[src/rtl/mini_seq_ctrl.sv]
// mini_seq_ctrl: fetch/execute micro-sequencer driving the datapath_mini control inputs.
// Optional single-step ports are enabled by defining MINI_SEQ_STEP_EN.
package alu_pkg;
    typedef enum logic [2:0] {
        ALU_ADD = 3'd0,
        ALU_SUB = 3'd1,
        ALU_XOR = 3'd2,
        ALU_OR  = 3'd3,
        ALU_AND = 3'd4
    } alu_op_t;
endpackage

module mini_seq_ctrl
    import alu_pkg::*;
#(
    parameter int IMEM_DEPTH = 16,
    parameter int AW         = $clog2(IMEM_DEPTH)
) (
    input  logic          clk,
    input  logic          rst_n,
    input  logic          prog_we,
    input  logic [AW-1:0] prog_addr,
    input  logic [31:0]   prog_wdata,
    input  logic [AW:0]   prog_len,
    input  logic          start,
`ifdef MINI_SEQ_STEP_EN
    input  logic          step_mode,
    input  logic          step,
`endif
    output logic          busy,
    output logic          done,
    output logic          err,
    output logic [AW-1:0] pc,
    output logic [4:0]    rs1,
    output logic [4:0]    rs2,
    output logic [4:0]    ws,
    output logic          reg_write,
    output alu_op_t       alu_op
);

    localparam logic [1:0] S_IDLE  = 2'd0;
    localparam logic [1:0] S_FETCH = 2'd1;
    localparam logic [1:0] S_EXEC  = 2'd2;
    localparam logic [1:0] S_DONE  = 2'd3;

    localparam logic [AW:0] DEPTH_L = (AW+1)'(IMEM_DEPTH);
    localparam logic [AW:0] ONE_L   = (AW+1)'(1);

    logic [31:0]   imem [IMEM_DEPTH];

    logic [1:0]    state_q, state_d;
    logic [AW-1:0] pc_q, pc_d;
    logic [AW:0]   len_q, len_d;
    logic [31:0]   instr_q, instr_d;
    logic [4:0]    rs1_q, rs1_d;
    logic [4:0]    rs2_q, rs2_d;
    logic [4:0]    ws_q, ws_d;
    logic          reg_write_q, reg_write_d;
    alu_op_t       alu_op_q, alu_op_d;
    logic          busy_q, busy_d;
    logic          done_q, done_d;
    logic          err_q, err_d;
    logic          step_go;
    logic [31:0]   fetch_word;

    function automatic logic dec_ok(input logic [31:0] w);
        logic ok;
        ok = 1'b0;
        if (w[6:0] == 7'b0110011) begin
            case ({w[31:25], w[14:12]})
                {7'b0000000, 3'b000}: ok = 1'b1;
                {7'b0100000, 3'b000}: ok = 1'b1;
                {7'b0000000, 3'b100}: ok = 1'b1;
                {7'b0000000, 3'b110}: ok = 1'b1;
                {7'b0000000, 3'b111}: ok = 1'b1;
                default:              ok = 1'b0;
            endcase
        end
        return ok;
    endfunction

    function automatic alu_op_t dec_op(input logic [31:0] w);
        alu_op_t op;
        op = ALU_ADD;
        case ({w[31:25], w[14:12]})
            {7'b0100000, 3'b000}: op = ALU_SUB;
            {7'b0000000, 3'b100}: op = ALU_XOR;
            {7'b0000000, 3'b110}: op = ALU_OR;
            {7'b0000000, 3'b111}: op = ALU_AND;
            default:              op = ALU_ADD;
        endcase
        return op;
    endfunction

`ifdef MINI_SEQ_STEP_EN
    assign step_go = !step_mode || step;
`else
    assign step_go = 1'b1;
`endif

    assign fetch_word = imem[pc_q];

    // Program buffer is only writable while idle; it has no reset.
    always_ff @(posedge clk) begin
        if (prog_we && (state_q == S_IDLE)) begin
            imem[prog_addr] <= prog_wdata;
        end
    end

    // Decoded controls are registered on the FETCH->EXEC edge so that
    // reg_write is high throughout EXEC and commits on the edge ending it.
    always_comb begin
        state_d     = state_q;
        pc_d        = pc_q;
        len_d       = len_q;
        instr_d     = instr_q;
        rs1_d       = rs1_q;
        rs2_d       = rs2_q;
        ws_d        = ws_q;
        alu_op_d    = alu_op_q;
        reg_write_d = 1'b0;
        err_d       = err_q;
        case (state_q)
            S_IDLE: begin
                if (start) begin
                    err_d = 1'b0;
                    if (prog_len == '0) begin
                        state_d = S_DONE;
                    end else begin
                        state_d = S_FETCH;
                        pc_d    = '0;
                        len_d   = (prog_len > DEPTH_L) ? DEPTH_L : prog_len;
                    end
                end
            end
            S_FETCH: begin
                if (step_go) begin
                    instr_d = fetch_word;
                    rs1_d   = fetch_word[19:15];
                    rs2_d   = fetch_word[24:20];
                    ws_d    = fetch_word[11:7];
                    state_d = S_EXEC;
                    if (dec_ok(fetch_word)) begin
                        alu_op_d    = dec_op(fetch_word);
                        reg_write_d = (fetch_word[11:7] != 5'd0);
                    end
                end
            end
            S_EXEC: begin
                if (!dec_ok(instr_q)) begin
                    err_d   = 1'b1;
                    state_d = S_DONE;
                end else if ({1'b0, pc_q} == (len_q - ONE_L)) begin
                    state_d = S_DONE;
                end else begin
                    pc_d    = pc_q + 1'b1;
                    state_d = S_FETCH;
                end
            end
            default: begin
                state_d = S_IDLE;
            end
        endcase
        done_d = (state_d == S_DONE);
        busy_d = (state_d != S_IDLE);
    end

    always_ff @(posedge clk or negedge rst_n) begin
        if (!rst_n) begin
            state_q     <= S_IDLE;
            pc_q        <= '0;
            len_q       <= '0;
            instr_q     <= '0;
            rs1_q       <= '0;
            rs2_q       <= '0;
            ws_q        <= '0;
            alu_op_q    <= ALU_ADD;
            reg_write_q <= 1'b0;
            busy_q      <= 1'b0;
            done_q      <= 1'b0;
            err_q       <= 1'b0;
        end else begin
            state_q     <= state_d;
            pc_q        <= pc_d;
            len_q       <= len_d;
            instr_q     <= instr_d;
            rs1_q       <= rs1_d;
            rs2_q       <= rs2_d;
            ws_q        <= ws_d;
            alu_op_q    <= alu_op_d;
            reg_write_q <= reg_write_d;
            busy_q      <= busy_d;
            done_q      <= done_d;
            err_q       <= err_d;
        end
    end

    assign busy      = busy_q;
    assign done      = done_q;
    assign err       = err_q;
    assign pc        = pc_q;
    assign rs1       = rs1_q;
    assign rs2       = rs2_q;
    assign ws        = ws_q;
    assign reg_write = reg_write_q;
    assign alu_op    = alu_op_q;

endmodule

[config.mk]
export PLATFORM = ihp-sg13g2
export DESIGN_NAME = mini_seq_ctrl
export DESIGN_NICKNAME = d
export VERILOG_FILES = /design/src/rtl/mini_seq_ctrl.sv
export SDC_FILE = /design/constraint.sdc
export NUM_CORES = 1
export LEC_CHECK = 0
export BUFFER_PORTS_ARGS = -buffer_cell sg13g2_buf_4
export CORE_AREA = 20 20 254 351
export CTS_CLUSTER_DIAMETER = 50
export DETAILED_ROUTE_END_ITERATION = 10
export DIE_AREA = 0 0 274 371
export GPL_TIMING_DRIVEN = 0
export PLACE_DENSITY = 0.88
export SLEW_MARGIN = 20
export SYNTH_ARGS = -nofsm -noshare
export SYNTH_HDL_FRONTEND = slang
export SYNTH_SLANG_ARGS = --single-unit
[constraint.sdc]
create_clock -name clk -period 2.75 [get_ports clk]
set_input_delay 0.6875 -clock clk [delete_from_list [all_inputs] [get_ports clk]]
set_output_delay 0.6875 -clock clk [all_outputs]
set_load 0.1 [all_outputs]
Yosys cells after proc, flatten, opt, wreduce, memory -nomap -nowiden
Memory sizes are Yosys's and may differ from the RTL's.
Cells that the tools add are included.
- bits in registers: 65
- memory bits (writable): 512
- input port bits: 45
- output and inout bits: 26
- logic and storage cells: 75
- memories kept: 1
- add/sub/neg operators: 2
- order comparisons: 1
- eq/ne operators: 19
- muxes and demuxes: 25
- bitwise gates (word level): 1
- reduce and logical (&&, ||, !) cells: 14
- memory list (memory ; words ; bits a word ; read ports ; clocked after Yosys merged registers in ; wr ports ; RTL line ; source):
    imem ; 16 ; 32 ; 1 ; 0 ; 1 ; 49 ; logic [31:0] imem [IMEM_DEPTH];
- operator list (kind ; count):
    $eq 10x3->1 const B ; 6
    $eq 10x9->1 const B ; 2
    $logic_not 10->1 ; 2
    $mux 4 ; 4
    $eq 7x6->1 const B ; 2
    $mux 1 ; 12
    $pmux 3 s4 ; 1
    $ne 2x2->1 const B ; 5
    $reduce_or 5->1 ; 2
    $mux 2 ; 4
    $pmux 4 s2 ; 1
    $pmux 2 s3 ; 1
    $reduce_and 3->1 ; 2
    $eq 4x5->1 ; 1
    $gt 5x5->1 const B ; 1
    $logic_not 5->1 ; 1
    $mux 5 ; 1
    $reduce_and 5->1 ; 1
    $reduce_bool 5->1 ; 1
    $sub 5x1->5 const B ; 1
    $add 4x1->4 const B ; 1
    $eq 2x2->1 const B ; 2
    $reduce_bool 2->1 ; 2
    $eq 2x1->1 const B ; 1
    other kinds (5) ; 5

Logic depth before layout (Yosys ltp)
Gate-level depths: netlist (run 1).
- word-level depth: 8
- depth in mapped cells: 12
- mapped depth without buffers: 8

Least setup slack after synthesis (run 1)
No wires, ideal clock.
- path type: register to register
- start: reg pc_q[0], in the netlist pc[0]
- end: reg instr_q[18]
- arrival time: 2028 ps
- path slack: 600 ps
- cell stages (with the launch flop): 11
- path buffers: 7
- clock period less this slack: 2150 ps
- path through: dfrbpq_1 -> buf_16 -> buf_16 -> buf_16 -> buf_4 -> buf_8 -> buf_4 -> buf_2 -> mux4_1 -> mux4_1 -> mux2_1
- longest elaborated chain between the ends: 1
- ends and longest elaborated chain (element ; RTL line ; source):
    from (decl) ; 52 ; logic [AW-1:0] pc_q, pc_d;
    from (signal assigned) ; 184 ; pc_q <= pc_d;
    $mem_v2 16x32 ; - ;
    to (signal assigned) ; 186 ; instr_q <= instr_d;
    to (decl) ; 54 ; logic [31:0] instr_q, instr_d;
No other way between the ends.
A chain may end at the register's enable or synchronous reset.

Worst setup path in the final report (run 1)
- start: reg pc_q[0], in the netlist pc[0]
- end: reg alu_op_q[0], in the netlist alu_op[0]
- longest elaborated chain between the ends: 7
- elaborated cells on any way between the ends: 13
- ends and longest elaborated chain (element ; RTL line ; source):
    $mem_v2 16x32 * ; - ;
    $eq 10x3->1 (tied with other cells) ; 70, 85 ;
    $reduce_or 5->1 (no line) ; - ;
    $mux 1 ; 70 ; case ({w[31:25], w[14:12]})
    $mux 1 ; 69 ; if (w[6:0] == 7'b0110011) begin
    $mux 1 ; 123 ; case (state_q)
    $reduce_and 2->1 (no line) ; - ;
    to (signal assigned) ; 190 ; alu_op_q <= alu_op_d;
    to (decl) ; 59 ; alu_op_t alu_op_q, alu_op_d;
Mark *: on every way between the ends. The rest lies on a longest branch, timed or not. The select of a mux whose other input is x is not followed.

==> impl_metrics.json, run 1 <==
{
  "outcome": "finished with violations",
  "failed_checks": "max-fanout violations",
  "fmax_mhz": 382,
  "coreArea_um2": 76000,
  "finalWirelength_mm": 103,
  "fin_crit_sh_pct": 95.3,
  "detailed_place.area_um2": 52300,
  "worst-endpoint-required_ns": 2.96,
  "die_w_um": 274,
  "area_growth_from_synthesis_to_final_layout_pct": 21.3,
  "num_tap_cells": 0,
  "avgViaCountPerCell": 6.76,
  "gr-usage-metal2_pct": 35.3,
  "detail-route-antenna-nets": 0,
  "die_height_um": 371,
  "layout.filler_cells": 2614,
  "cpMaxStageDelayCell": "sg13g2_mux4_1",
  "slew_violations": 0,
  "rrSetupSlack_ns": 0.13,
  "first_iter_violations": 1320,
  "grt.overflow.total": 0,
  "ctsRootBufferMaster": "sg13g2_buf_16",
  "cell_rows": 86,
  "postSynthRegisterBits": 562,
  "routed-wl-metal3_mm": 39.7,
  "synth_sequential_area_ratio_pct": 58.4,
  "timing.critical_path.to_type": "register",
  "final_cell_area_um2": 57200,
  "setup_viol": 0,
  "cts-hold-fix-buffers": 0,
  "design.die.area_um2": 102000,
  "finish.net_count": 2500,
  "cp_data_arrival_time_ns": 2.83,
  "num_vias": 16716,
  "commonest_non_fill_non_tap_cell_in_the_layout": "sg13g2_dfrbpq_1",
  "post-route-util_pct": 75.2,
  "max_cap_violations": 0,
  "setup_cp_type": "reg2reg",
  "cp_max_fo": 8,
  "global_route.peak_usage_layer": "Metal2",
  "p_leak_nw": 1690,
  "floorplan.initialDensity_pct": 62.0,
  "worstSkewPairLatency_ns": 0.33,
  "synth.yosys.warnings": 1,
  "avgRoutedWirePerCell_um": 41.9,
  "numCtsBuffers": 91,
  "layout_common_cells": "sg13g2_dfrbpq_1 (562), sg13g2_mux2_1 (548), sg13g2_tiehi (512), sg13g2_buf_1 (222), sg13g2_mux4_1 (137)",
  "critical_path_buf_inv_count": 8,
  "slowest_delay_ns": 0.28,
  "drt_first_pass_iters": 5,
  "drc": 0,
  "worstPathCellList": "buf_16, buf_16, buf_2, buf_16, buf_2, buf_8, buf_4, mux4_1, a22oi_1, and2_1, buf_1, mux2_1, nand2_1, nor2_1, mux2_1",
  "gr-usage-all-layers_pct": 13.1,
  "pin_count": 71,
  "report.final.hold_viol_count": 0,
  "layout_cell_share_with_drive_strength_beyond_1_pct": 10.7,
  "power_density_nw_per_um2": 598,
  "gr-usage-metal3_pct": 17.6,
  "critical-path-top-cell-by-count": "sg13g2_buf_16",
  "cts_setup_buffers": 0,
  "cts_tree": "done",
  "startpoint_type": "register",
  "vdd.ir_drop.worst_uv": 5700,
  "cts.reportedPaths.clkPinSlew_ns": 0.03,
  "antenna_violations_before_repair": 0,
  "diodes": 0,
  "io_buffer_count": 33,
  "timing.final.crit_period_ns": 2.62,
  "timing.critical_path.max_delay_family": "buffers and inverters",
  "setup_repair_after_global_routing_missed_its_margin": "no",
  "largest_net_degree_at_the_start_of_global_routing": 17,
  "cts-htree-levels": 4,
  "synth_flop_cell": "sg13g2_dfrbpq_1",
  "gp_congestion": 0.492,
  "synth.distinct_cells": 35,
  "fanout_violations": 1,
  "cts_buffer_depth": 3,
  "metal4_length_mm": 6.86,
  "place_hpwl_mm": 75.7,
  "number_of_global_route_vias_before_repair": 17093,
  "globalRoutemetal4Util_pct": 1.71,
  "cts.sinks": 562,
  "maxSlewHeadroom_pct": 74.9,
  "tightest_slew_ns": 0.629,
  "syn-cell-area_um2": 47100,
  "post_synth_inst_count": 1684,
  "synth.avg_cell_area_um2": 28.0,
  "first_pass_grt_wire_length_mm": 149,
  "metal2_length_mm": 56.8,
  "worst_hold_path_type": "reg2reg",
  "total_power_mw": 34.2,
  "timing.clock.skew_ns": 0.00774
}
-- sequential cells by signal (all words and copies together), names as in the netlist, 2 cells and up --
signal   cells
pc           4
state_q      2
len_q        5
imem       512
alu_op       3
instr_q     32
-- cells in the mapped netlist, drive strengths merged (9+ instances only) --
cell    number  share of area (%)
mux2       548                 21
a221oi      10               0.31
nor2b       15               0.29
inv          9               0.11
a22oi       20               0.46
buf        206                4.7
mux4       137                 11
o21ai       32               0.62
nor2        27               0.42
nor3         9               0.20
nand2b      25               0.52
dfrbpq     562                 58
a21oi       11               0.22
nand2       25               0.39
-- per-stage QoR --
step	setup WS (ns)	TNS (ns)	hold slack, ns	cells
global placement	0.460	0	0.274	2228
CTS	0.0111	0	0.285	2471
finish	0.129	0	0.289	2471
detailed placement	-1.89	-32.02	0.278	2362
global route	0.0206	0	0.310	2471
floorplan	0.600	0	0.263	2195
-- layer usage --
metal	up-vias	part of all wire [%]
Metal4	11	6.6
Metal3	657	38
Metal1	7816	-
Metal5	-	0.058
Metal2	8232	55
-- report_power, final --
part	internal, mW	switching (mW)
sequential	15.9	1.30
clock	5.29	2.56
combinational	5.27	3.82
total	26.5	7.68
-- path summary, 6_finish.rpt --
| kind | to | cells past startpoint | startpoint |
|---|---|---|---|
| max | alu_op[0]$_DFFE_PN0P_ | 15 | pc[0]$_DFFE_PN0P_ |
| min | instr_q[30]$_DFFE_PN0P_ | 2 | instr_q[30]$_DFFE_PN0P_ |
| max reg2reg | alu_op[0]$_DFFE_PN0P_ | 15 | pc[0]$_DFFE_PN0P_ |
| min reg2reg | instr_q[30]$_DFFE_PN0P_ | 2 | instr_q[30]$_DFFE_PN0P_ |
| max in group asynchronous | pc[3]$_DFFE_PN0P_ | 5 | rst_n |
| min in group asynchronous | instr_q[22]$_DFFE_PN0P_ | 2 | rst_n |
-- timing repair --
action / in CTS / in global routing
cloned: 0 / 0
pin swaps: 0 / 0
setup endpoints to repair: 34 / 13
resized for setup: 52 / 10
-- layout make-up --
type | count | area [um2] | share of cell area, %
inverters | 9 | 52.6 | 0.0921
repair buffers | 167 | 1700 | 2.98
multi-input cells | 906 | 17300 | 30.3
clock buffers | 101 | 4540 | 7.94
plain buffers | 206 | 2250 | 3.93
clock inverters | 8 | 54.4 | 0.0952
flip-flops and latches | 562 | 27500 | 48.2
tie cells | 512 | 3720 | 6.50
-- logic make-up (layout without fill, tap and decap cells) --
| logic type | after synthesis | after routing | share of synthesized area [%] |
|---|---|---|---|
| muxes | 685 | 685 | 32.2 |
| DFF | 562 | 562 | 58.4 |
| buffers and inverters | 215 | 491 | 4.79 |
| and+or+nand+nor | 137 | 137 | 2.64 |
| AOI/OAI and AO/OA | 79 | 79 | 1.77 |
| xor gates and xnor gates | 5 | 5 | 0.154 |
| other | 1 | 512 | 0.0154 |
-- worst register-to-register path, delay by kind of cell (launching register included) --
family / cells / stage delay [ns]
muxes: 3 / 0.61
and+or+nand+nor: 3 / 0.30
buffers and inverters: 8 / 1.24
AOI/OAI and AO/OA: 1 / 0.10
DFF: 1 / 0.24
(Power assumes the default switching activity.)
==> run 2: changes to the inputs <==
CORE_AREA = 20 20 258 356   (was 20 20 254 351)
DIE_AREA = 0 0 278 376   (was 0 0 274 371)
PLACE_DENSITY = 0.85   (was 0.88)
clock period = 3.3 ns   (was 2.75 ns; I/O delays follow)
==> run 2 against run 1 <==
First-iteration DRC count shrank 20%. Utilization shrank 3.2 points. Sequential cell count is the same. Clock power shrank 17%. Clock-buffer cell count grew 1. The flow still finishes with violations (max-fanout violations). Critical endpoint is now instr_q[19]$_DFFE_PN0P_.
==> impl_metrics.json, run 2 (synthesis gave the netlist of run 1 again) <==
{
  "outcome": "finished with violations",
  "failed_checks": "max-fanout violations",
  "crit-reg2reg-capture": "instr_q[19]$_DFFE_PN0P_",
  "antenna_violations_before_repair": 1,
  "timing.final.crit_period_ns": 3.12,
  "setup_cp_type": "reg2reg",
  "layout.filler_cells": 2961,
  "setup_repair_after_global_routing_missed_its_margin": "no",
  "io_buffer_count": 33,
  "worst_hold_path_type": "reg2reg",
  "worst-endpoint-required_ns": 3.50,
  "instances_no_fill": 2469,
  "cp_max_fo": 8,
  "power_density_nw_per_um2": 496,
  "coreArea_um2": 79000,
  "place_hpwl_mm": 76.4,
  "avgViaCountPerCell": 6.59,
  "finish.net_count": 2500,
  "tightest_slew_ns": 0.565,
  "dp_cells": 2363,
  "detail-route-antenna-nets": 0,
  "startpoint_type": "register",
  "slew_violations": 0,
  "cts_repair_resize_count": 29,
  "number_of_global_route_vias_before_repair": 17021,
  "cts_tree": "done",
  "cell_rows": 88,
  "cts_buffer_depth": 3,
  "drt_first_pass_iters": 5,
  "min_path_cells": 2,
  "fin_crit_sh_pct": 94.4,
  "floorplan.initialDensity_pct": 59.6,
  "detailed_place.area_um2": 52300,
  "commonest_non_fill_non_tap_cell_in_the_layout": "sg13g2_dfrbpq_1",
  "area_growth_from_synthesis_to_final_layout_pct": 20.8,
  "worst_reg_to_reg_path_cell_count": 17,
  "pin_count": 71,
  "min-delay-start": "instr_q[12]$_DFFE_PN0P_",
  "grt.overflow.total": 0,
  "first_iter_violations": 1052,
  "layout_cell_share_with_drive_strength_beyond_1_pct": 10.6,
  "drc": 0,
  "registers.top_by_ff_count": "imem",
  "post-route-util_pct": 72.0,
  "max_cap_violations": 0,
  "cts.reportedPaths.clkPinSlew_ns": 0.02,
  "timing.critical_path.to_type": "register",
  "cts-htree-levels": 4,
  "layout_common_cells": "sg13g2_dfrbpq_1 (562), sg13g2_mux2_1 (548), sg13g2_tiehi (512), sg13g2_buf_1 (227), sg13g2_mux4_1 (137)",
  "cts-hold-fix-buffers": 0,
  "gr-usage-all-layers_pct": 12.5,
  "vdd.ir_drop.worst_uv": 6680,
  "cts.sinks": 562,
  "cp_data_arrival_time_ns": 3.32,
  "regToRegStartpoint": "pc[1]$_DFFE_PN0P_",
  "design.die.area_um2": 105000,
  "avgRoutedWirePerCell_um": 40.8,
  "timing.clock.skew_ns": 0.00646,
  "ctsRootBufferMaster": "sg13g2_buf_16",
  "finalWirelength_mm": 101,
  "die_height_um": 376,
  "fmax_mhz": 321,
  "cts_setup_buffers": 0,
  "report.final.hold_viol_count": 0,
  "rrSetupSlack_ns": 0.18,
  "total_power_mw": 28.2,
  "largest_net_degree_at_the_start_of_global_routing": 17,
  "setup_viol": 0,
  "maxSlewHeadroom_pct": 77.4,
  "diodes": 0,
  "first_pass_grt_wire_length_mm": 146,
  "num_vias": 16265,
  "timing.hold.worst_endpoint": "instr_q[12]$_DFFE_PN0P_",
  "fanout_violations": 1,
  "p_leak_nw": 1870,
  "largestRegisters": "imem: 512 flops, instr_q: 32 flops, len_q: 5 flops",
  "worstSkewPairLatency_ns": 0.33,
  "tns_ns": 0,
  "final_cell_area_um2": 56900,
  "num_tap_cells": 0,
  "numCtsBuffers": 90,
  "gp_congestion": 0.476,
  "largest_register_ff_count": 512,
  "die_w_um": 278
}
[run 2: cell count changes in the layout (fill, tap and decap cells not counted)]
| cell | change |
|---|---|
| sg13g2_inv_1 | -3 |
| sg13g2_buf_8 | -9 |
| sg13g2_buf_16 | -2 |
| sg13g2_inv_4 | -1 |
| sg13g2_buf_4 | -2 |
| sg13g2_buf_2 | +10 |
| sg13g2_buf_1 | +5 |
[run 2: final cells by class]
cell class	instances	area, um2	share of cell area (%)
Inverter	9	52.6	0.0924
Clock inverter	4	27.2	0.0478
Sequential cell	562	27500	48.4
Tie cell	512	3720	6.53
Clock buffer	102	4520	7.94
Timing Repair Buffer	168	1550	2.72
Multi-Input combinational cell	906	17300	30.4
Buffer	206	2220	3.89
[run 2: worst max path at each step]
stage,depth (start not counted),start,to
2_1_floorplan,10,pc[0]$_DFFE_PN0P_,instr_q[18]$_DFFE_PN0P_
3_3_place_gp,10,pc[0]$_DFFE_PN0P_,instr_q[19]$_DFFE_PN0P_
3_5_place_dp,16,pc[0]$_DFFE_PN0P_,instr_q[16]$_DFFE_PN0P_
4_1_cts,16,pc[0]$_DFFE_PN0P_,instr_q[16]$_DFFE_PN0P_
5_1_grt,16,pc[0]$_DFFE_PN0P_,instr_q[19]$_DFFE_PN0P_
6_report,17,pc[1]$_DFFE_PN0P_,instr_q[19]$_DFFE_PN0P_
[run 2: metal layers]
metal | routed length (um) | vias up | share of wire (%) | track usage (%)
Metal5 | 50 | - | 0.050 | 0
Metal2 | 55800 | 7920 | 55 | 33.0
Metal4 | 6050 | 12 | 6.0 | 1.55
Metal3 | 38800 | 535 | 39 | 17.3
Metal1 | - | 7798 | - | -
[run 2: power by group]
part,total (mW),switching (mW),internal [mW]
Sequential,14.3,1.04,13.3
Combinational,7.42,3.11,4.31
Clock,6.48,2.10,4.38
[run 2: per-stage QoR]
stage | setup WS, ns | hold WS (ns)
after floorplan | 1.15 | 0.263
after global placement | 1.01 | 0.273
after detailed placement | -1.40 | 0.276
after CTS | 0.0432 | 0.283
after global routing | 0.0191 | 0.299
final | 0.185 | 0.284
[run 2: critical path: stages, from the launching register on]
cell,delay [ns]
sg13g2_dfrbpq_1,0.23
sg13g2_buf_16,0.11
sg13g2_buf_4,0.16
sg13g2_buf_16,0.11
sg13g2_buf_4,0.16
sg13g2_buf_16,0.11
sg13g2_buf_2,0.19
sg13g2_buf_4,0.17
sg13g2_buf_2,0.20
sg13g2_buf_2,0.17
sg13g2_buf_2,0.19
sg13g2_buf_2,0.14
sg13g2_buf_2,0.15
sg13g2_buf_2,0.18
sg13g2_buf_4,0.19
sg13g2_mux4_1,0.17
sg13g2_mux4_1,0.22
sg13g2_mux2_1,0.13
==> run 3: changes to the inputs <==
BUFFER_PORTS_ARGS = not set   (was -buffer_cell sg13g2_buf_4)
DONT_BUFFER_PORTS = 1   (was not set)
PLACE_DENSITY = 0.84   (was 0.85)
SETUP_SLACK_MARGIN = 0.5   (was not set)
==> run 3 against run 2 <==
The run still ends with max-fanout violations unresolved. Cell area shrank 0.47%. Die area is the same. Global-route usage shrank 0.30 points. Register-to-register slack gained 0.44 ns. Critical path type unchanged. Critical endpoint is now alu_op[0]$_DFFE_PN0P_. Largest cell class unchanged.
==> impl_metrics.json, run 3 (synthesis gave the netlist of run 1 again) <==
{
  "cts-htree-levels": 4,
  "outcome": "finished with violations",
  "timing.critical_path.to_type": "register",
  "io_buffer_count": 0,
  "numCtsBuffers": 90,
  "setup_cp_type": "reg2reg",
  "top_signal_layer_used": "Metal4",
  "timing.final.crit_period_ns": 2.67,
  "fin_crit_sh_pct": 81.0,
  "commonest_non_fill_non_tap_cell_in_the_layout": "sg13g2_dfrbpq_1",
  "avgViaCountPerCell": 6.57,
  "rrSetupSlack_ns": 0.63,
  "p_leak_nw": 1890,
  "detail-route-antenna-nets": 0,
  "largest_register_ff_count": 512,
  "setup_repair_after_global_routing_missed_its_margin": "no",
  "floorplan.initialDensity_pct": 59.6,
  "min-delay-start": "instr_q[12]$_DFFE_PN0P_",
  "regToRegStartpoint": "pc[0]$_DFFE_PN0P_",
  "min_path_cells": 2,
  "cts-hold-fix-buffers": 0,
  "cts_buffer_depth": 3,
  "startpoint_type": "register",
  "power_density_nw_per_um2": 498,
  "first_pass_grt_wire_length_mm": 142,
  "cts.reportedPaths.clkPinSlew_ns": 0.02,
  "detailed_place.area_um2": 51700,
  "metal2_length_mm": 54.4,
  "finalWirelength_mm": 98.9,
  "cell_rows": 88,
  "first_iter_violations": 1050,
  "avgRoutedWirePerCell_um": 40.7,
  "cp_data_arrival_time_ns": 2.87,
  "worstSkewPairLatency_ns": 0.33,
  "ctsRootBufferMaster": "sg13g2_buf_16",
  "crit-reg2reg-capture": "alu_op[0]$_DFFE_PN0P_",
  "tightest_slew_ns": 0.560,
  "design.die.area_um2": 105000,
  "fanout_violations": 1,
  "finish.net_count": 2462,
  "layout_cell_share_with_drive_strength_beyond_1_pct": 10.0,
  "cp_max_fo": 8,
  "diodes": 0,
  "number_of_global_route_vias_before_repair": 16750,
  "layout_common_cells": "sg13g2_dfrbpq_1 (558), sg13g2_mux2_1 (548), sg13g2_tiehi (512), sg13g2_buf_1 (210), sg13g2_mux4_1 (137)",
  "worst-endpoint-required_ns": 3.50,
  "final_cell_area_um2": 56700,
  "timing.clock.skew_ns": 0.00771,
  "largest_net_degree_at_the_start_of_global_routing": 51,
  "die_height_um": 376,
  "timing.hold.worst_endpoint": "instr_q[12]$_DFFE_PN0P_",
  "metal4_length_mm": 6.03,
  "area_growth_from_synthesis_to_final_layout_pct": 20.3,
  "total_power_mw": 28.2,
  "grt.overflow.total": 0,
  "routed-wl-metal3_mm": 38.4,
  "report.final.hold_viol_count": 0,
  "worst_reg_to_reg_path_cell_count": 15,
  "worst_hold_path_type": "reg2reg",
  "drt_first_pass_iters": 6,
  "fmax_mhz": 374,
  "num_tap_cells": 0,
  "vdd.ir_drop.worst_uv": 6360,
  "largestRegisters": "imem: 512 flops, instr_q: 32 flops, len_q: 5 flops",
  "maxSlewHeadroom_pct": 77.7,
  "registers.top_by_ff_count": "imem",
  "cts_tree": "done",
  "num_vias": 15976,
  "setup_viol": 0,
  "failed_checks": "max-fanout violations",
  "hold_ws_ns": 0.289,
  "max_cap_violations": 0,
  "place_hpwl_mm": 73.6,
  "coreArea_um2": 79000,
  "cts.sinks": 562,
  "gp_congestion": 0.478,
  "slew_violations": 0,
  "die_w_um": 278,
  "gr-usage-all-layers_pct": 12.2,
  "antenna_violations_before_repair": 0,
  "pin_count": 71,
  "drc": 0
}
-- run 3: cell types whose count changed in the layout (fill, tap and decap cells not counted), sizes merged --
cell / change
buf: -42
inv: +4
-- run 3: layout make-up --
cell class,instances,area [um2]
sequential,562,27500
fill,2934,22400
multi-input combinational,906,17300
clock buffer,98,4450
tie,512,3720
buffer,206,2280
timing repair buffer,130,1250
clock inverter,8,59.9
inverter,9,52.6
-- run 3: worst max-delay path by stage --
stage          slack (ns)               from                      end  cells past startpoint
5_1_grt              0.51  pc[0]$_DFFE_PN0P_    alu_op[0]$_DFFE_PN0P_                     15
6_report             0.63  pc[0]$_DFFE_PN0P_    alu_op[0]$_DFFE_PN0P_                     15
3_5_place_dp        -1.77  pc[0]$_DFFE_PN0P_  instr_q[18]$_DFFE_PN0P_                     16
3_3_place_gp         0.59  pc[0]$_DFFE_PN0P_  instr_q[18]$_DFFE_PN0P_                     10
4_1_cts              0.49  pc[0]$_DFFE_PN0P_  instr_q[18]$_DFFE_PN0P_                     16
2_1_floorplan        1.15  pc[0]$_DFFE_PN0P_  instr_q[18]$_DFFE_PN0P_                     10
-- run 3: where the power goes --
group	internal [mW]	switching, mW	total, mW
registers	13.3	1.18	14.5
logic	4.34	2.96	7.30
clock network	4.32	2.12	6.44
-- run 3: per-layer routing --
layer,track usage [%],vias up
Metal3,17.0,512
Metal5,0,-
Metal2,32.2,7733
Metal1,-,7731
Metal4,1.36,0
-- run 3: timing repair --
item,CTS,global route
resized for setup,65,16
pin swaps,0,1
endpoints found under the setup margin,35,13
setup buffers,1,3
-- run 3: through the flow --
stage	worst slack (ns)	utilization, %	cells	setup TNS, ns
2_1_floorplan	1.15	-	2195	0
3_3_place_gp	0.588	64.3	2195	0
3_5_place_dp	-1.77	65.5	2321	-27.10
4_1_cts	0.488	71.5	2428	0
5_1_grt	0.508	71.7	2431	0
6_report	0.628	71.7	2431	0
-- run 3: critical path, cell delays in order, from the launching register on --
cell	delay, ns
sg13g2_dfrbpq_2	0.35
sg13g2_buf_16	0.15
sg13g2_buf_16	0.07
sg13g2_buf_4	0.17
sg13g2_buf_16	0.11
sg13g2_buf_2	0.16
sg13g2_buf_8	0.13
sg13g2_buf_4	0.18
sg13g2_mux4_1	0.29
sg13g2_a22oi_1	0.11
sg13g2_and2_1	0.13
sg13g2_buf_1	0.18
sg13g2_mux2_1	0.16
sg13g2_nand2_1	0.09
sg13g2_nor2_1	0.08
sg13g2_mux2_1	0.17
